$ cat config.mk
export PLATFORM = ihp-sg13g2
export DESIGN_NAME = dfd_cla_action_sequencer
export DESIGN_NICKNAME = d
export VERILOG_FILES = /design/src/rtl/dfd_cla_action_sequencer.sv
export SDC_FILE = /design/constraint.sdc
export NUM_CORES = 1
export LEC_CHECK = 0
export ABC_AREA = 1
export ABC_CLOCK_PERIOD_IN_PS = 4000
export BUFFER_PORTS_ARGS = -buffer_cell sg13g2_buf_4
export CORE_UTILIZATION = 50
export CTS_CLUSTER_DIAMETER = 100
export DETAILED_ROUTE_END_ITERATION = 12
export PLACE_DENSITY = 0.77
export SYNTH_ARGS = -nofsm -noshare
export SYNTH_HDL_FRONTEND = slang
export SYNTH_SLANG_ARGS = --single-unit
$ cat constraint.sdc
create_clock -name clock -period 4 [get_ports clock]
set_clock_uncertainty 0.1 [all_clocks]
set_input_delay 1.2 -clock clock [delete_from_list [all_inputs] [get_ports clock]]
set_output_delay 1.2 -clock clock [all_outputs]
set_load 0.01 [all_outputs]
$ cat src/rtl/dfd_cla_action_sequencer.sv
// dfd_cla_action_sequencer
//   Consumer end of the CLA event bus. Evaluates the event/action pairs (EAPs)
//   of the current trigger node against event_bus every cycle. It drives
//   counter strobes and levels, cross-trigger pulses and the trace enable.
//   It advances the node on the winning (lowest-index) EAP match.
//
// Ports
//   clock, reset     : block clock, asynchronous active-high reset
//   cla_enable       : run enable; low holds node 0 with idle outputs
//   event_bus        : generator events (bit 1 always-on, bit 0 never-on)
//   eap_cfg          : EAP config words, word index = node*NUM_EAPS + eap
//   counter_inc/clr  : one-cycle increment / clear strobes per counter
//   counter_auto_en  : per-counter auto-increment level
//   xtrigger_out     : one-cycle cross-trigger pulses
//   trace_en         : trace capture enable level
//   current_node     : present sequencer node
//   eap_fired        : per-EAP match registered from the node just evaluated
module dfd_cla_action_sequencer #(
  parameter int unsigned NUM_EVENTS     = 64,
  parameter int unsigned NUM_NODES      = 4,
  parameter int unsigned NUM_EAPS       = 2,
  parameter int unsigned NUM_COUNTERS   = 2,
  parameter int unsigned XTRIGGER_WIDTH = 2,
  parameter int unsigned EAP_CFG_W      = 24
) (
  input  logic                                    clock,
  input  logic                                    reset,
  input  logic                                    cla_enable,
  input  logic [NUM_EVENTS-1:0]                   event_bus,
  input  logic [NUM_NODES*NUM_EAPS*EAP_CFG_W-1:0] eap_cfg,
  output logic [NUM_COUNTERS-1:0]                 counter_inc,
  output logic [NUM_COUNTERS-1:0]                 counter_clr,
  output logic [NUM_COUNTERS-1:0]                 counter_auto_en,
  output logic [XTRIGGER_WIDTH-1:0]               xtrigger_out,
  output logic                                    trace_en,
  output logic [1:0]                              current_node,
  output logic [NUM_EAPS-1:0]                     eap_fired
);

  localparam int unsigned SEL_W  = $clog2(NUM_EVENTS);
  localparam int unsigned F_SA   = 1;
  localparam int unsigned F_SB   = F_SA + SEL_W;
  localparam int unsigned F_OP   = F_SB + SEL_W;
  localparam int unsigned F_NEXT = F_OP + 2;
  localparam int unsigned F_ACT  = F_NEXT + 2;
  localparam int unsigned F_ARG  = F_ACT + 4;

  typedef enum logic [1:0] {
    OP_A    = 2'd0,
    OP_AND  = 2'd1,
    OP_OR   = 2'd2,
    OP_ANDN = 2'd3
  } op_e;

  typedef enum logic [3:0] {
    ACT_NONE      = 4'd0,
    ACT_INC       = 4'd1,
    ACT_CLR       = 4'd2,
    ACT_AUTO_ON   = 4'd3,
    ACT_AUTO_OFF  = 4'd4,
    ACT_XTRIG     = 4'd5,
    ACT_TRACE_ON  = 4'd6,
    ACT_TRACE_OFF = 4'd7
  } act_e;

  logic [1:0]                node_q, node_d;
  logic [NUM_COUNTERS-1:0]   inc_q, inc_d;
  logic [NUM_COUNTERS-1:0]   clr_q, clr_d;
  logic [NUM_COUNTERS-1:0]   auto_q, auto_d;
  logic [XTRIGGER_WIDTH-1:0] xtrig_q, xtrig_d;
  logic                      trace_q, trace_d;
  logic [NUM_EAPS-1:0]       fired_q, fired_d;

  logic [31:0]               base;
  logic [SEL_W-1:0]          sel_a, sel_b;
  logic                      ev_a, ev_b, match, hit, won;
  logic [1:0]                next_node;
  logic [31:0]               arg_idx;
  logic [NUM_COUNTERS-1:0]   cnt_sel;
  logic [XTRIGGER_WIDTH-1:0] xt_sel;
  logic [NUM_COUNTERS-1:0]   inc_req, clr_req, auto_on, auto_off;
  logic [XTRIGGER_WIDTH-1:0] xt_req;
  logic                      trace_on, trace_off;

  always_comb begin
    base      = '0;
    sel_a     = '0;
    sel_b     = '0;
    ev_a      = 1'b0;
    ev_b      = 1'b0;
    match     = 1'b0;
    hit       = 1'b0;
    won       = 1'b0;
    next_node = '0;
    arg_idx   = '0;
    cnt_sel   = '0;
    xt_sel    = '0;
    inc_req   = '0;
    clr_req   = '0;
    auto_on   = '0;
    auto_off  = '0;
    xt_req    = '0;
    trace_on  = 1'b0;
    trace_off = 1'b0;
    node_d    = node_q;
    fired_d   = '0;

    for (int unsigned k = 0; k < NUM_EAPS; k++) begin
      base  = (32'(node_q) * NUM_EAPS + k) * EAP_CFG_W;
      sel_a = eap_cfg[base + F_SA +: SEL_W];
      sel_b = eap_cfg[base + F_SB +: SEL_W];
      ev_a  = event_bus[sel_a];
      ev_b  = event_bus[sel_b];
      case (op_e'(eap_cfg[base + F_OP +: 2]))
        OP_A:    match = ev_a;
        OP_AND:  match = ev_a & ev_b;
        OP_OR:   match = ev_a | ev_b;
        default: match = ev_a & ~ev_b;
      endcase
      hit        = eap_cfg[base] & match;
      fired_d[k] = hit;

      // Only the first hit picks the node; out-of-range targets hold it.
      next_node = eap_cfg[base + F_NEXT +: 2];
      if (hit && !won) begin
        won = 1'b1;
        if (32'(next_node) < NUM_NODES) begin
          node_d = next_node;
        end
      end

      // Out-of-range arg decodes to an all-zero select, i.e. a no-op.
      arg_idx = 32'(eap_cfg[base + F_ARG +: 2]);
      for (int unsigned c = 0; c < NUM_COUNTERS; c++) begin
        cnt_sel[c] = (arg_idx == c);
      end
      for (int unsigned x = 0; x < XTRIGGER_WIDTH; x++) begin
        xt_sel[x] = (arg_idx == x);
      end

      if (hit) begin
        case (act_e'(eap_cfg[base + F_ACT +: 4]))
          ACT_INC:       inc_req  = inc_req  | cnt_sel;
          ACT_CLR:       clr_req  = clr_req  | cnt_sel;
          ACT_AUTO_ON:   auto_on  = auto_on  | cnt_sel;
          ACT_AUTO_OFF:  auto_off = auto_off | cnt_sel;
          ACT_XTRIG:     xt_req   = xt_req   | xt_sel;
          ACT_TRACE_ON:  trace_on  = 1'b1;
          ACT_TRACE_OFF: trace_off = 1'b1;
          default:       ;
        endcase
      end
    end

    // Conflict resolution: clear, disable and stop win over their opposites.
    inc_d   = inc_req & ~clr_req;
    clr_d   = clr_req;
    auto_d  = (auto_q | auto_on) & ~auto_off;
    xtrig_d = xt_req;
    trace_d = (trace_q | trace_on) & ~trace_off;

    if (!cla_enable) begin
      node_d  = '0;
      inc_d   = '0;
      clr_d   = '0;
      auto_d  = '0;
      xtrig_d = '0;
      trace_d = 1'b0;
      fired_d = '0;
    end
  end

  always_ff @(posedge clock or posedge reset) begin
    if (reset) begin
      node_q  <= '0;
      inc_q   <= '0;
      clr_q   <= '0;
      auto_q  <= '0;
      xtrig_q <= '0;
      trace_q <= 1'b0;
      fired_q <= '0;
    end else begin
      node_q  <= node_d;
      inc_q   <= inc_d;
      clr_q   <= clr_d;
      auto_q  <= auto_d;
      xtrig_q <= xtrig_d;
      trace_q <= trace_d;
      fired_q <= fired_d;
    end
  end

  assign current_node    = node_q;
  assign counter_inc     = inc_q;
  assign counter_clr     = clr_q;
  assign counter_auto_en = auto_q;
  assign xtrigger_out    = xtrig_q;
  assign trace_en        = trace_q;
  assign eap_fired       = fired_q;

endmodule

==> flow_summary.html, run 1 <==
<table>
<tr><th>Metric</th><th>Value</th></tr>
<tr><th colspan="2">Critical path</th></tr>
<tr><td>Data required time of the critical path</td><td>3910 ps</td></tr>
<tr><td>CP max-delay cell</td><td>sg13g2_buf_1</td></tr>
<tr><td>Worst setup path class</td><td>in2reg</td></tr>
<tr><td>CP max FO</td><td>8</td></tr>
<tr><td>Startpoint of the most critical register-to-register path</td><td>current_node[0]$_DFFE_PP0P_</td></tr>
<tr><td>Chain of cells forming the critical path</td><td>buf_4 &gt; nand2_1 &gt; nand3_1 &gt; nand2_2 &gt; buf_1 &gt; buf_1 &gt; nand3_1 &gt; nand3_1 &gt; nand3_1 &gt; nand3_1 &gt; nand3_1 &gt; nand2_1 &gt; nand2_2 &gt; nand2_2 &gt; nand2_2 &gt; nor2_2 &gt; buf_1 &gt; nand3b_1 &gt; nand2_1 &gt; nor2b_2</td></tr>
<tr><td>Worst setup path endpoint</td><td>counter_inc[1]$_DFF_PP0_</td></tr>
<tr><td>Kind of cell with the highest combined delay on the critical path</td><td>simple AND/OR/NAND/NOR gates</td></tr>
<tr><td>Critical path depth in cells</td><td>20</td></tr>
<tr><td>Logic depth of the worst register-to-register path</td><td>19</td></tr>
<tr><td>Sort of element at the end of the critical path</td><td>flip-flop</td></tr>
<tr><td>Type of origin of the critical path</td><td>primary input</td></tr>
<tr><td>R2R Path End</td><td>counter_inc[1]$_DFF_PP0_</td></tr>
<tr><td>Arrival time of the worst setup path</td><td>about 3200 ps</td></tr>
<tr><td>Number of buffer and inverter stages on the critical path</td><td>4</td></tr>
<tr><td>Cell mode on critical path</td><td>sg13g2_nand3_1</td></tr>
<tr><td>Slack of the worst reg-to-reg path</td><td>roughly 1200 ps</td></tr>
<tr><td>Critical Path Source</td><td>eap_cfg[79]</td></tr>
<tr><td>Critical path's largest stage delay</td><td>210 ps</td></tr>
<tr><th colspan="2">Clock tree</th></tr>
<tr><td>Htree depth</td><td>1</td></tr>
<tr><td>TritonCTS sink count</td><td>13</td></tr>
<tr><td>Clock slew at the register clock pins of the worst setup and hold paths</td><td>roughly 30 ps</td></tr>
<tr><td>Setup Fix Bufs, Post-CTS</td><td>0</td></tr>
<tr><td>Clk Latency, worst-skew pair</td><td>~120 ps</td></tr>
<tr><td>CTS max path bufs</td><td>2</td></tr>
<tr><td>CTS Buf Count</td><td>3</td></tr>
<tr><td>CTS root buffer</td><td>sg13g2_buf_8</td></tr>
<tr><td>Number of buffers inserted by hold repair at cts</td><td>0</td></tr>
<tr><td>CTS tree</td><td>done</td></tr>
<tr><td>Number of gates given a new drive strength after cts</td><td>0</td></tr>
<tr><th colspan="2">Finish</th></tr>
<tr><td>Finished Layout Cells</td><td>about 1400</td></tr>
<tr><td>Share of cells above drive strength 1</td><td>0.223</td></tr>
<tr><td>Layout overhead on the synthesized area</td><td>35.0%</td></tr>
<tr><td>Fin nets</td><td>1644</td></tr>
<tr><td>Final core occ</td><td>0.702</td></tr>
<tr><td>Diode count</td><td>0</td></tr>
<tr><th colspan="2">Synth</th></tr>
<tr><td>Net Count, Synth</td><td>1342</td></tr>
<tr><td>Area of the mapped netlist</td><td>between 9000 and 10000 um2</td></tr>
<tr><td>Number of instances in the synthesized netlist</td><td>between 1000 and 1500</td></tr>
<tr><td>Mean instance size in the synthesized netlist</td><td>between 9 and 10 um2</td></tr>
<tr><td>Cell variety after synth</td><td>28</td></tr>
<tr><td>Synthesis Warnings</td><td>1</td></tr>
<tr><td>Sequential element share of the synthesized area</td><td>0.0642</td></tr>
<tr><td>Seq cells post-synth</td><td>13</td></tr>
<tr><th colspan="2">Pwr</th></tr>
<tr><td>Lkg Pwr</td><td>roughly 430 nW</td></tr>
<tr><td>IR drop worst, VDD</td><td>between 7 and 8 mV</td></tr>
<tr><td>Power per unit of standard cell area</td><td>between 150 and 200 nW/um2</td></tr>
<tr><td>Flop pwr share</td><td>0.094</td></tr>
<tr><td>Power Internal</td><td>0.00103 W</td></tr>
<tr><td>Total power</td><td>roughly 0.0024 W</td></tr>
<tr><td>Logic gate share of total power</td><td>0.870</td></tr>
<tr><td>Switching power as a share of total power</td><td>0.568</td></tr>
<tr><td>Clock share of power</td><td>0.036</td></tr>
<tr><td>Net Switching</td><td>about 0.0013 W</td></tr>
<tr><th colspan="2">Timing</th></tr>
<tr><td>Worst-Margin Slew</td><td>285 ps</td></tr>
<tr><td>Shortest clock period the worst path allows after layout</td><td>between 3000 and 4000 ps</td></tr>
<tr><td>Setup Total Neg Slack</td><td>0 ps</td></tr>
<tr><td>Pins over their slew limit</td><td>0</td></tr>
<tr><td>Final Hold Vio Count</td><td>0</td></tr>
<tr><td>Pins over their fanout limit</td><td>0</td></tr>
<tr><td>Count of final setup violators</td><td>0</td></tr>
<tr><td>Rel. slew slack</td><td>0.886</td></tr>
<tr><td>RSZ-0062 raised after global routing</td><td>false</td></tr>
<tr><td>Period utilisation layout</td><td>0.820</td></tr>
<tr><td>Fmax</td><td>between 300 and 400 MHz</td></tr>
<tr><th colspan="2">GRT</th></tr>
<tr><td>Global Route Metal4 Usage</td><td>0.00234</td></tr>
<tr><td>Metal2 global-route usage</td><td>0.359</td></tr>
<tr><td>Layer with the highest usage</td><td>Metal2</td></tr>
<tr><td>GR Overflow Total</td><td>0</td></tr>
<tr><td>Via count of the first global-routing pass</td><td>7730</td></tr>
<tr><td>Maximum number of pins on one net before global-route repair</td><td>9</td></tr>
<tr><td>All-Layer GR Usage</td><td>0.146</td></tr>
<tr><td>First-pass GRT wire length</td><td>approximately 52 mm</td></tr>
<tr><td>Number of antenna violations at the first check in global routing</td><td>0</td></tr>
<tr><td>Metal3 Track Usage GR</td><td>0.232</td></tr>
<tr><th colspan="2">Job</th></tr>
<tr><td>Max Cap Viol</td><td>0</td></tr>
<tr><th colspan="2">Die</th></tr>
<tr><td>Die extent in x</td><td>approximately 180 um</td></tr>
<tr><td>Initial Utilization</td><td>0.520</td></tr>
<tr><td>Floorplan Core Area</td><td>~19000 um2</td></tr>
<tr><td>Top-level I/O count</td><td>around 270</td></tr>
<tr><td>Height of the die</td><td>about 180 um</td></tr>
<tr><td>Die Outline Area</td><td>30900 um2</td></tr>
<tr><td>Tap Cells</td><td>0</td></tr>
<tr><td>Core Rows</td><td>36</td></tr>
<tr><th colspan="2">Detailed routing</th></tr>
<tr><td>Drt total wl</td><td>between 30 and 40 mm</td></tr>
<tr><td>Total via count in the routed design</td><td>8105</td></tr>
<tr><td>Detailed router's first-iteration violation count</td><td>668</td></tr>
<tr><td>Via/cell ratio</td><td>roughly 5.9</td></tr>
<tr><td>Average wire per standard cell</td><td>approximately 25 um</td></tr>
<tr><td>Residual antenna-violating net count after detailed routing</td><td>0</td></tr>
<tr><td>Drt drc</td><td>0</td></tr>
<tr><td>DR pass1 iterations</td><td>4</td></tr>
<tr><th colspan="2">Hold path</th></tr>
<tr><td>Classification of the worst-slack hold path</td><td>reg2reg</td></tr>
<tr><th colspan="2">Placed design</th></tr>
<tr><td>Global placement routability congestion</td><td>0.663</td></tr>
<tr><td>Number of I/O port buffers</td><td>263</td></tr>
<tr><td>DPL Wire Length</td><td>between 30 and 40 mm</td></tr>
<tr><td>Placed cell count</td><td>1380</td></tr>
<tr><th colspan="2">Run status</th></tr>
<tr><td>Result of the run</td><td>finished clean</td></tr>
</table>
-- per-layer routing --
layer,up-vias,wire [um]
Metal2,3578,16200
Metal1,4147,-
Metal4,11,2170
Metal3,369,15600
Metal5,-,245
-- final cells by class --
type | count | area [um2]
multi-input cells | 866 | 7310
fillers | 1130 | 5690
repair buffers | 370 | 4600
inverters | 131 | 762
flip-flops and latches | 13 | 637
clock buffers | 3 | 70.8
clock inverters | 1 | 5.44
-- per-stage QoR --
stage	hold WS, ps	worst slack [ps]	area (um2)
floorplan	269	1220	9920
detailed placement	268	610	13300
global route	324	457	13400
finish	276	719	13400
global placement	268	639	13300
CTS	277	730	13400
-- worst min-delay path, delay by kind of cell, from the launching register on --
kind	cells	cell delay, ps
DFF	1	180
and+or+nand+nor	2	90
AOI/OAI and AO/OA	1	40
buffers and inverters	1	30
-- how the worst min path moves through the flow --
| stage | start | to | slack, ps | depth (start not counted) |
|---|---|---|---|---|
| floorplan | counter_auto_en[1]$_DFF_PP0_ | counter_auto_en[1]$_DFF_PP0_ | 270 | 4 |
| global placement | counter_auto_en[1]$_DFF_PP0_ | counter_auto_en[1]$_DFF_PP0_ | 270 | 4 |
| detailed placement | counter_auto_en[1]$_DFF_PP0_ | counter_auto_en[1]$_DFF_PP0_ | 270 | 4 |
| CTS | counter_auto_en[1]$_DFF_PP0_ | counter_auto_en[1]$_DFF_PP0_ | 280 | 4 |
| global route | counter_auto_en[1]$_DFF_PP0_ | counter_auto_en[1]$_DFF_PP0_ | 320 | 4 |
| finish | counter_auto_en[1]$_DFF_PP0_ | counter_auto_en[1]$_DFF_PP0_ | 280 | 4 |
-- power groups by stage --
stage	Sequential (W)	Clock (W)	Combinational, W
detailed placement	0.000226	0	0.00202
floorplan	0.000224	0	0.00163
finish	0.000224	0.0000845	0.00207
global placement	0.000226	0	0.00199
CTS	0.000224	0.0000857	0.00203
global route	0.000226	0.0000906	0.00230
-- state kept, by name, summed over array words and instances (netlist names) --
name	count
counter_auto_en	2
counter_clr	2
counter_inc	2
current_node	2
eap_fired	2
xtrigger_out	2
trace_en	1
-- placed cells by master, fill, tap and decap left out, drive strengths merged --
| cell type | netlist | routed |
|---|---|---|
| a21o | 5 | 5 |
| a21oi | 98 | 98 |
| a22oi | 4 | 4 |
| and3 | 1 | 1 |
| buf | 73 | 373 |
| dfrbpq | 13 | 13 |
| inv | 131 | 132 |
| nand2 | 365 | 365 |
| nand2b | 8 | 8 |
| nand3 | 269 | 269 |
| nand3b | 2 | 2 |
| nand4 | 3 | 3 |
| nor2 | 20 | 20 |
| nor2b | 10 | 10 |
| nor3 | 2 | 2 |
| o21ai | 79 | 79 |
-- synthesized netlist by cell type (all sizes together) --
library cell | number | area [um2]
nand3 | 269 | 2440
inv | 131 | 762
nor2b | 10 | 102
nand2 | 365 | 2710
a21o | 5 | 63.5
nand2b | 8 | 83.5
nand4 | 3 | 32.7
nand3b | 2 | 25.4
o21ai | 79 | 717
dfrbpq | 13 | 637
nor2 | 20 | 156
buf | 73 | 1210
a22oi | 4 | 43.4
and3 | 1 | 12.7
nor3 | 2 | 18.1
a21oi | 98 | 900
-- logic make-up (layout without fill, tap and decap cells) --
| logic type | Yosys count | after routing | share of synthesized area |
|---|---|---|---|
| AOI/OAI and AO/OA | 186 | 186 | 0.174 |
| buffers and inverters | 204 | 505 | 0.199 |
| DFF | 13 | 13 | 0.0642 |
| and+or+nand+nor | 680 | 680 | 0.563 |
No activity file was read; power rests on OpenSTA's default activity.
==> run 2: changes to the inputs <==
Settings changed: ABC_AREA 1 to 0, ABC_CLOCK_PERIOD_IN_PS 4000 to 2970, CORE_UTILIZATION 50 to 45.
Clock period 4 ns to 2.97 ns, I/O delays scaled along.
==> flow_summary.html, run 2 <==
<table>
<tr><th>Metric</th><th>Value</th></tr>
<tr><th colspan="2">Finish</th></tr>
<tr><td>Register area</td><td>637 um2 (unchanged)</td></tr>
<tr><td>Share of cells above drive strength 1</td><td>0.417 (was 0.223)</td></tr>
<tr><td>Diode count</td><td>0 (unchanged)</td></tr>
<tr><td>Most common cell after layout, fill and taps aside</td><td>sg13g2_buf_4 (was sg13g2_nand2_1)</td></tr>
<tr><td>Most used cells in the layout excluding fill and tap cells</td><td>270 x sg13g2_buf_4, 103 x sg13g2_mux4_1, 42 x sg13g2_inv_1 (was 347 x sg13g2_nand2_1, 269 x sg13g2_nand3_1, 264 x sg13g2_buf_4)</td></tr>
<tr><td>Layout overhead on the synthesized area</td><td>46.4% (was 35.0%)</td></tr>
<tr><td>Fin nets</td><td>969 (was 1644)</td></tr>
<tr><td>Filler cell count</td><td>824 (was 1130)</td></tr>
<tr><td>Multi-input gate area in the final layout</td><td>6380 um2 (was 7310 um2)</td></tr>
<tr><th colspan="2">Critical path</th></tr>
<tr><td>Type of origin of the critical path</td><td>primary input (unchanged)</td></tr>
<tr><td>Sort of element at the end of the critical path</td><td>flip-flop (unchanged)</td></tr>
<tr><td>Arrival time of the worst setup path</td><td>2720 ps (was 3190 ps)</td></tr>
<tr><td>Worst setup path class</td><td>in2reg (unchanged)</td></tr>
<tr><td>Data required time of the critical path</td><td>2890 ps (was 3910 ps)</td></tr>
<tr><td>CP max FO</td><td>8 (unchanged)</td></tr>
<tr><th colspan="2">GRT</th></tr>
<tr><td>Number of antenna violations at the first check in global routing</td><td>0 (unchanged)</td></tr>
<tr><td>GR Overflow Total</td><td>0 (unchanged)</td></tr>
<tr><td>First-pass GRT wire length</td><td>39.4 mm (was 52.3 mm)</td></tr>
<tr><td>Maximum number of pins on one net before global-route repair</td><td>9 (unchanged)</td></tr>
<tr><td>All-Layer GR Usage</td><td>0.123 (was 0.146)</td></tr>
<tr><td>Via count of the first global-routing pass</td><td>5074 (was 7730)</td></tr>
<tr><th colspan="2">Die</th></tr>
<tr><td>Tap Cells</td><td>0 (unchanged)</td></tr>
<tr><td>Floorplan Core Area</td><td>17700 um2 (was 19100 um2)</td></tr>
<tr><td>Initial Utilization</td><td>0.456 (was 0.520)</td></tr>
<tr><td>Top-level I/O count</td><td>272 (unchanged)</td></tr>
<tr><td>Core Rows</td><td>35 (was 36)</td></tr>
<tr><td>Die Outline Area</td><td>28500 um2 (was 30900 um2)</td></tr>
<tr><td>Die extent in x</td><td>169 um (was 176 um)</td></tr>
<tr><td>Height of the die</td><td>169 um (was 176 um)</td></tr>
<tr><th colspan="2">Clock tree</th></tr>
<tr><td>CTS root buffer</td><td>sg13g2_buf_4 (was sg13g2_buf_8)</td></tr>
<tr><td>TritonCTS sink count</td><td>13 (unchanged)</td></tr>
<tr><td>Setup Fix Bufs, Post-CTS</td><td>0 (unchanged)</td></tr>
<tr><td>Clock slew at the register clock pins of the worst setup and hold paths</td><td>40 ps (was 30 ps)</td></tr>
<tr><td>Clk Latency, worst-skew pair</td><td>170 ps (was 120 ps)</td></tr>
<tr><td>CTS tree</td><td>done (unchanged)</td></tr>
<tr><td>Number of gates given a new drive strength after cts</td><td>0 (unchanged)</td></tr>
<tr><td>Htree depth</td><td>1 (unchanged)</td></tr>
<tr><td>CTS Buf Count</td><td>3 (unchanged)</td></tr>
<tr><td>CTS max path bufs</td><td>2 (unchanged)</td></tr>
<tr><td>Number of buffers inserted by hold repair at cts</td><td>0 (unchanged)</td></tr>
<tr><th colspan="2">Synth</th></tr>
<tr><td>Most used standard cell by instance count after synthesis</td><td>sg13g2_mux4_1 (was sg13g2_nand2_1)</td></tr>
<tr><td>Cell variety after synth</td><td>32 (was 28)</td></tr>
<tr><td>Proportion of netlist area held by the largest area contributor</td><td>0.488 (was 0.254)</td></tr>
<tr><td>Top area cells in the synthesized netlist</td><td>sg13g2_mux4_1 49%, sg13g2_dfrbpq_1 7.9%, sg13g2_mux2_1 6.3% (was sg13g2_nand2_1 25%, sg13g2_nand3_1 25%, sg13g2_a21oi_1 8.8%)</td></tr>
<tr><td>Synth area leader</td><td>sg13g2_mux4_1 (was sg13g2_nand2_1)</td></tr>
<tr><td>Mean instance size in the synthesized netlist</td><td>18.9 um2 (was 9.16 um2)</td></tr>
<tr><td>Area of the mapped netlist</td><td>8050 um2 (was 9920 um2)</td></tr>
<tr><td>Seq cells post-synth</td><td>13 (unchanged)</td></tr>
<tr><td>Net Count, Synth</td><td>686 (was 1342)</td></tr>
<tr><td>Number of instances in the synthesized netlist</td><td>427 (was 1083)</td></tr>
<tr><td>Synthesis Warnings</td><td>1 (unchanged)</td></tr>
<tr><td>Commonest cells in the netlist</td><td>103 x sg13g2_mux4_1, 41 x sg13g2_inv_1, 28 x sg13g2_mux2_1, 21 x sg13g2_nor2_1, 20 x sg13g2_nand2b_1 (was 347 x sg13g2_nand2_1, 269 x sg13g2_nand3_1, 118 x sg13g2_inv_1, 96 x sg13g2_a21oi_1, 79 x sg13g2_o21ai_1)</td></tr>
<tr><td>Sequential element share of the synthesized area</td><td>0.0791 (was 0.0642)</td></tr>
<tr><td>Top flip-flop cell by instance count after synthesis</td><td>sg13g2_dfrbpq_1 (unchanged)</td></tr>
<tr><th colspan="2">Detailed routing</th></tr>
<tr><td>Via/cell ratio</td><td>6.74 (was 5.86)</td></tr>
<tr><td>Routed length on Metal2</td><td>14.7 mm (was 16.2 mm)</td></tr>
<tr><td>Average wire per standard cell</td><td>37.9 um (was 24.7 um)</td></tr>
<tr><td>Detailed router's first-iteration violation count</td><td>272 (was 668)</td></tr>
<tr><td>Residual antenna-violating net count after detailed routing</td><td>0 (unchanged)</td></tr>
<tr><td>Total via count in the routed design</td><td>4777 (was 8105)</td></tr>
<tr><td>Detailed-routed wire length on Metal4</td><td>847 um (was 2.17 mm)</td></tr>
<tr><td>Drt drc</td><td>0 (unchanged)</td></tr>
<tr><td>Metal3 wire len</td><td>11.3 mm (was 15.6 mm)</td></tr>
<tr><td>DR pass1 iterations</td><td>4 (unchanged)</td></tr>
<tr><td>Drt total wl</td><td>26.9 mm (was 34.3 mm)</td></tr>
<tr><th colspan="2">Placed design</th></tr>
<tr><td>Number of I/O port buffers</td><td>263 (unchanged)</td></tr>
<tr><td>Global placement routability congestion</td><td>0.632 (was 0.663)</td></tr>
<tr><td>DPL Wire Length</td><td>24.3 mm (was 30.4 mm)</td></tr>
<tr><th colspan="2">Timing</th></tr>
<tr><td>Pins over their fanout limit</td><td>0 (unchanged)</td></tr>
<tr><td>Worst-Margin Slew</td><td>331 ps (was 285 ps)</td></tr>
<tr><td>Period utilisation layout</td><td>0.944</td></tr>
<tr><td>Rel. slew slack</td><td>0.868 (was 0.886)</td></tr>
<tr><td>Final Hold Vio Count</td><td>0 (unchanged)</td></tr>
<tr><td>Fmax</td><td>approximately 360 MHz</td></tr>
<tr><td>Count of final setup violators</td><td>0 (unchanged)</td></tr>
<tr><td>Setup Total Neg Slack</td><td>0 ps (unchanged)</td></tr>
<tr><td>Pins over their slew limit</td><td>0 (unchanged)</td></tr>
<tr><td>Shortest clock period the worst path allows after layout</td><td>between 2000 and 3000 ps</td></tr>
<tr><td>RSZ-0062 raised after global routing</td><td>false (unchanged)</td></tr>
<tr><th colspan="2">Pwr</th></tr>
<tr><td>IR drop worst, VDD</td><td>4.40 mV (was 7.70 mV)</td></tr>
<tr><td>Total power</td><td>0.00294 W (was 0.00238 W)</td></tr>
<tr><td>Lkg Pwr</td><td>484 nW (was 430 nW)</td></tr>
<tr><td>Power per unit of standard cell area</td><td>249 nW/um2 (was 177 nW/um2)</td></tr>
<tr><th colspan="2">Hold path</th></tr>
<tr><td>Classification of the worst-slack hold path</td><td>reg2reg (unchanged)</td></tr>
<tr><th colspan="2">Run status</th></tr>
<tr><td>Result of the run</td><td>finished clean (unchanged)</td></tr>
<tr><th colspan="2">Job</th></tr>
<tr><td>Max Cap Viol</td><td>0 (unchanged)</td></tr>
</table>
-- run 2: cell types whose count changed in the layout (fill, tap and decap cells not counted), moves of 12 or more --
cell,delta
sg13g2_inv_1,-77
sg13g2_nand2_1,-330
sg13g2_a21oi_1,-88
sg13g2_nand3_1,-255
sg13g2_nand2_2,-16
sg13g2_nand2b_1,+14
sg13g2_mux2_1,+28
sg13g2_o21ai_1,-69
sg13g2_a221oi_1,+12
sg13g2_mux4_1,+103
sg13g2_buf_1,-71
-- run 2: critical path: stages --
cell and delay, ps:
sg13g2_buf_4 60, sg13g2_mux4_1 210, sg13g2_buf_16 120, sg13g2_mux4_1 220, sg13g2_mux2_1 130, sg13g2_mux4_1 260, sg13g2_xnor2_1 120, sg13g2_a221oi_1 190
sg13g2_and2_1 150, sg13g2_buf_1 110, sg13g2_a21oi_1 90, sg13g2_a221oi_1 170
-- run 2: kinds of logic (layout without fill, tap and decap cells) --
kind of cell              count (synthesis)  in the layout  share of synthesized area
xor gates and xnor gates                  1              1                    0.00180
muxes                                   131            131                      0.551
DFF                                      13             13                     0.0791
buffers and inverters                    86            368                      0.129
AOI/OAI and AO/OA                        49             49                     0.0687
and+or+nand+nor                         147            147                      0.171
-- run 2: through the flow --
stage	setup WS (ps)	hold slack, ps	cells	area (um2)	utilization
floorplan	272	209	427	8050	-
global placement	31.6	240	705	11700	0.665
detailed placement	6.01	238	705	11700	0.665
CTS	175	250	709	11800	0.668
global route	42.8	266	709	11800	0.668
finish	167	246	709	11800	0.668
-- run 2: power breakdown --
group	switching (W)	internal, W	total [W]
Combinational	0.00103	0.00153	0.00257
Clock	0.0000327	0.0000382	0.0000712
Sequential	0.0000263	0.000277	0.000304
Total	0.00109	0.00185	0.00294
-- run 2: cell type report --
class | count | share of cell area
clock buffers | 3 | 0.00369
clock inverters | 1 | 0.000462
inverters | 42 | 0.0196
multi-input cells | 328 | 0.541
repair buffers | 322 | 0.381
flip-flops and latches | 13 | 0.0540
-- run 2: worst paths after layout --
| check | start | endpoint | slack [ps] | depth (start not counted) |
|---|---|---|---|---|
| max reg2reg | current_node[0]$_DFFE_PP0P_ | counter_clr[1]$_DFF_PP0_ | 280 | 12 |
| min | counter_auto_en[0]$_DFF_PP0_ | counter_auto_en[0]$_DFF_PP0_ | 250 | 2 |
| max in group asynchronous | reset | eap_fired[1]$_DFF_PP0_ | 1570 | 3 |
| max | eap_cfg[105] | counter_auto_en[1]$_DFF_PP0_ | 170 | 12 |
| min in group asynchronous | reset | current_node[1]$_DFFE_PP0P_ | 930 | 2 |
| min reg2reg | counter_auto_en[0]$_DFF_PP0_ | counter_auto_en[0]$_DFF_PP0_ | 250 | 2 |
-- run 2: per-layer routing --
layer,GRT usage,part of all wire
Metal5,0,0.0019
Metal4,0.00112,0.031
Metal3,0.184,0.42
Metal2,0.325,0.55
==> run 3: changes to the inputs <==
Settings changed: CORE_ASPECT_RATIO set to 0.5.
==> flow_summary.html, run 3 (synthesis results as in run 2) <==
<table>
<tr><th>Metric</th><th>Value</th></tr>
<tr><th colspan="2">Finish</th></tr>
<tr><td>Layout overhead on the synthesized area</td><td>47.1% (was 46.4%)</td></tr>
<tr><td>Final core occ</td><td>0.692 (was 0.668)</td></tr>
<tr><td>Fin area</td><td>11800 um2 (about the same)</td></tr>
<tr><td>Most common cell after layout, fill and taps aside</td><td>sg13g2_buf_4 (unchanged)</td></tr>
<tr><td>Most used cells in the layout excluding fill and tap cells</td><td>265 x sg13g2_buf_4, 103 x sg13g2_mux4_1, 42 x sg13g2_inv_1 (was 270 x sg13g2_buf_4, 103 x sg13g2_mux4_1, 42 x sg13g2_inv_1)</td></tr>
<tr><td>Diode count</td><td>0 (unchanged)</td></tr>
<tr><td>Register area</td><td>637 um2 (unchanged)</td></tr>
<tr><td>Share of cells above drive strength 1</td><td>0.422 (was 0.417)</td></tr>
<tr><td>Multi-input gate area in the final layout</td><td>6380 um2 (about the same)</td></tr>
<tr><td>Fin nets</td><td>976 (was 969)</td></tr>
<tr><td>Filler cell count</td><td>797 (was 824)</td></tr>
<tr><th colspan="2">Timing</th></tr>
<tr><td>Shortest clock period the worst path allows after layout</td><td>2870 ps (was 2800 ps)</td></tr>
<tr><td>Pins over their fanout limit</td><td>0 (unchanged)</td></tr>
<tr><td>Fmax</td><td>349 MHz (was 357 MHz)</td></tr>
<tr><td>Period utilisation layout</td><td>0.966 (was 0.944)</td></tr>
<tr><td>Count of final setup violators</td><td>0 (unchanged)</td></tr>
<tr><td>Worst-Margin Slew</td><td>301 ps (was 331 ps)</td></tr>
<tr><td>Rel. slew slack</td><td>0.880 (was 0.868)</td></tr>
<tr><td>Final Hold Vio Count</td><td>0 (unchanged)</td></tr>
<tr><td>Pins over their slew limit</td><td>0 (unchanged)</td></tr>
<tr><th colspan="2">Clock tree</th></tr>
<tr><td>CTS Buf Count</td><td>3 (unchanged)</td></tr>
<tr><td>CTS tree</td><td>done (unchanged)</td></tr>
<tr><td>Number of buffers inserted by hold repair at cts</td><td>0 (unchanged)</td></tr>
<tr><td>Clk Latency, worst-skew pair</td><td>130 ps (was 170 ps)</td></tr>
<tr><td>Htree depth</td><td>1 (unchanged)</td></tr>
<tr><td>TritonCTS sink count</td><td>13 (unchanged)</td></tr>
<tr><td>CTS root buffer</td><td>sg13g2_buf_8 (was sg13g2_buf_4)</td></tr>
<tr><td>Clock slew at the register clock pins of the worst setup and hold paths</td><td>30 ps (was 40 ps)</td></tr>
<tr><td>CTS max path bufs</td><td>2 (unchanged)</td></tr>
<tr><th colspan="2">Placed design</th></tr>
<tr><td>Number of I/O port buffers</td><td>263 (unchanged)</td></tr>
<tr><td>DPL Wire Length</td><td>24.2 mm (was 24.3 mm)</td></tr>
<tr><td>Instance area after placement</td><td>11700 um2 (about the same)</td></tr>
<tr><td>Global placement routability congestion</td><td>0.589 (was 0.632)</td></tr>
<tr><th colspan="2">GRT</th></tr>
<tr><td>Number of antenna violations at the first check in global routing</td><td>0 (unchanged)</td></tr>
<tr><td>First-pass GRT wire length</td><td>37.7 mm (was 39.4 mm)</td></tr>
<tr><td>All-Layer GR Usage</td><td>0.115 (was 0.123)</td></tr>
<tr><td>Via count of the first global-routing pass</td><td>4851 (was 5074)</td></tr>
<tr><td>GR Overflow Total</td><td>0 (unchanged)</td></tr>
<tr><td>Maximum number of pins on one net before global-route repair</td><td>9 (unchanged)</td></tr>
<tr><th colspan="2">Critical path</th></tr>
<tr><td>CP max FO</td><td>5 (was 8)</td></tr>
<tr><td>Type of origin of the critical path</td><td>primary input (unchanged)</td></tr>
<tr><td>Data required time of the critical path</td><td>2850 ps (was 2890 ps)</td></tr>
<tr><td>Worst setup path class</td><td>in2reg (unchanged)</td></tr>
<tr><td>Sort of element at the end of the critical path</td><td>flip-flop (unchanged)</td></tr>
<tr><td>Arrival time of the worst setup path</td><td>2750 ps (was 2720 ps)</td></tr>
<tr><th colspan="2">Die</th></tr>
<tr><td>Tap Cells</td><td>0 (unchanged)</td></tr>
<tr><td>Die extent in x</td><td>224 um (was 169 um)</td></tr>
<tr><td>Core Rows</td><td>24 (was 35)</td></tr>
<tr><td>Floorplan Core Area</td><td>17100 um2 (was 17700 um2)</td></tr>
<tr><td>Top-level I/O count</td><td>272 (unchanged)</td></tr>
<tr><td>Initial Utilization</td><td>0.470 (was 0.456)</td></tr>
<tr><td>Height of the die</td><td>130 um (was 169 um)</td></tr>
<tr><td>Die Outline Area</td><td>29000 um2 (was 28500 um2)</td></tr>
<tr><th colspan="2">Pwr</th></tr>
<tr><td>IR drop worst, VDD</td><td>3.30 mV (was 4.40 mV)</td></tr>
<tr><td>Power per unit of standard cell area</td><td>253 nW/um2 (was 249 nW/um2)</td></tr>
<tr><td>Lkg Pwr</td><td>446 nW (was 484 nW)</td></tr>
<tr><td>Total power</td><td>0.00299 W (was 0.00294 W)</td></tr>
<tr><th colspan="2">Detailed routing</th></tr>
<tr><td>Residual antenna-violating net count after detailed routing</td><td>0 (unchanged)</td></tr>
<tr><td>Total via count in the routed design</td><td>4762 (was 4777)</td></tr>
<tr><td>Via/cell ratio</td><td>6.65 (was 6.74)</td></tr>
<tr><td>DR pass1 iterations</td><td>5 (was 4)</td></tr>
<tr><td>Average wire per standard cell</td><td>37.3 um (was 37.9 um)</td></tr>
<tr><td>Drt total wl</td><td>26.7 mm (was 26.9 mm)</td></tr>
<tr><td>Detailed router's first-iteration violation count</td><td>428 (was 272)</td></tr>
<tr><td>Drt drc</td><td>0 (unchanged)</td></tr>
<tr><th colspan="2">Run status</th></tr>
<tr><td>Result of the run</td><td>finished clean (unchanged)</td></tr>
<tr><th colspan="2">Job</th></tr>
<tr><td>Max Cap Viol</td><td>0 (unchanged)</td></tr>
<tr><th colspan="2">Hold path</th></tr>
<tr><td>Classification of the worst-slack hold path</td><td>reg2reg (unchanged)</td></tr>
</table>
## run 3: changes by cell type in the layout (fill, tap and decap cells not counted), sizes merged
cell  previous run  this run
buf            325       332
## run 3: final cells by class
cell class                      count  area share
Sequential cell                    13      0.0538
Clock buffer                        3     0.00598
Timing Repair Buffer              329       0.382
Clock inverter                      1    0.000460
Multi-Input combinational cell    328       0.539
Inverter                           42      0.0195
## run 3: path summary, 6_finish.rpt
check / depth (start not counted) / slack (ps) / startpoint / end
max reg2reg: 13 / 360 / current_node[0]$_DFFE_PP0P_ / current_node[1]$_DFFE_PP0P_
min reg2reg: 2 / 240 / counter_auto_en[0]$_DFF_PP0_ / counter_auto_en[0]$_DFF_PP0_
min: 2 / 240 / counter_auto_en[0]$_DFF_PP0_ / counter_auto_en[0]$_DFF_PP0_
max in group asynchronous: 3 / 1500 / reset / counter_clr[0]$_DFF_PP0_
min in group asynchronous: 2 / 970 / reset / current_node[0]$_DFFE_PP0P_
max: 13 / 100 / eap_cfg[129] / current_node[1]$_DFFE_PP0P_
## run 3: report_power, final
part | internal (W) | switching, W
registers | 0.000278 | 0.0000237
logic | 0.00154 | 0.00104
clock network | 0.0000755 | 0.0000403
total | 0.00189 | 0.00110
## run 3: per-layer routing
metal | track usage | routed length [um] | vias up
Metal2 | 0.324 | 15700 | 2197
Metal4 | 0.00194 | 725 | 0
Metal1 | - | - | 2395
Metal5 | 0 | 0 | -
Metal3 | 0.161 | 10300 | 170
## run 3: worst max-delay path: stages
cell	delay (ps)
sg13g2_buf_4	70
sg13g2_mux4_1	230
sg13g2_buf_2	140
sg13g2_mux4_1	240
sg13g2_mux2_1	160
sg13g2_a221oi_1	200
sg13g2_a221oi_1	130
sg13g2_a21o_1	150
sg13g2_nand3_1	80
sg13g2_buf_2	110
sg13g2_buf_1	120
sg13g2_nand2_2	70
sg13g2_a221oi_1	150
## run 3: timing repair
action                                  CTS  global route
endpoints found under the hold margin     0             0
setup buffers                             0             3
resized for setup                         0             4
endpoints found under the setup margin    0             8
## run 3: metrics by stage
stage | cells | hold slack, ps | TNS, ps | setup slack (ps)
final | 716 | 239 | 0 | 102
after global routing | 716 | 256 | -18.7 | -18.7
after CTS | 713 | 240 | 0 | 68.4
after detailed placement | 709 | 230 | -145 | -43.0
after global placement | 709 | 221 | 0 | 4.78
after floorplan | 427 | 209 | 0 | 272
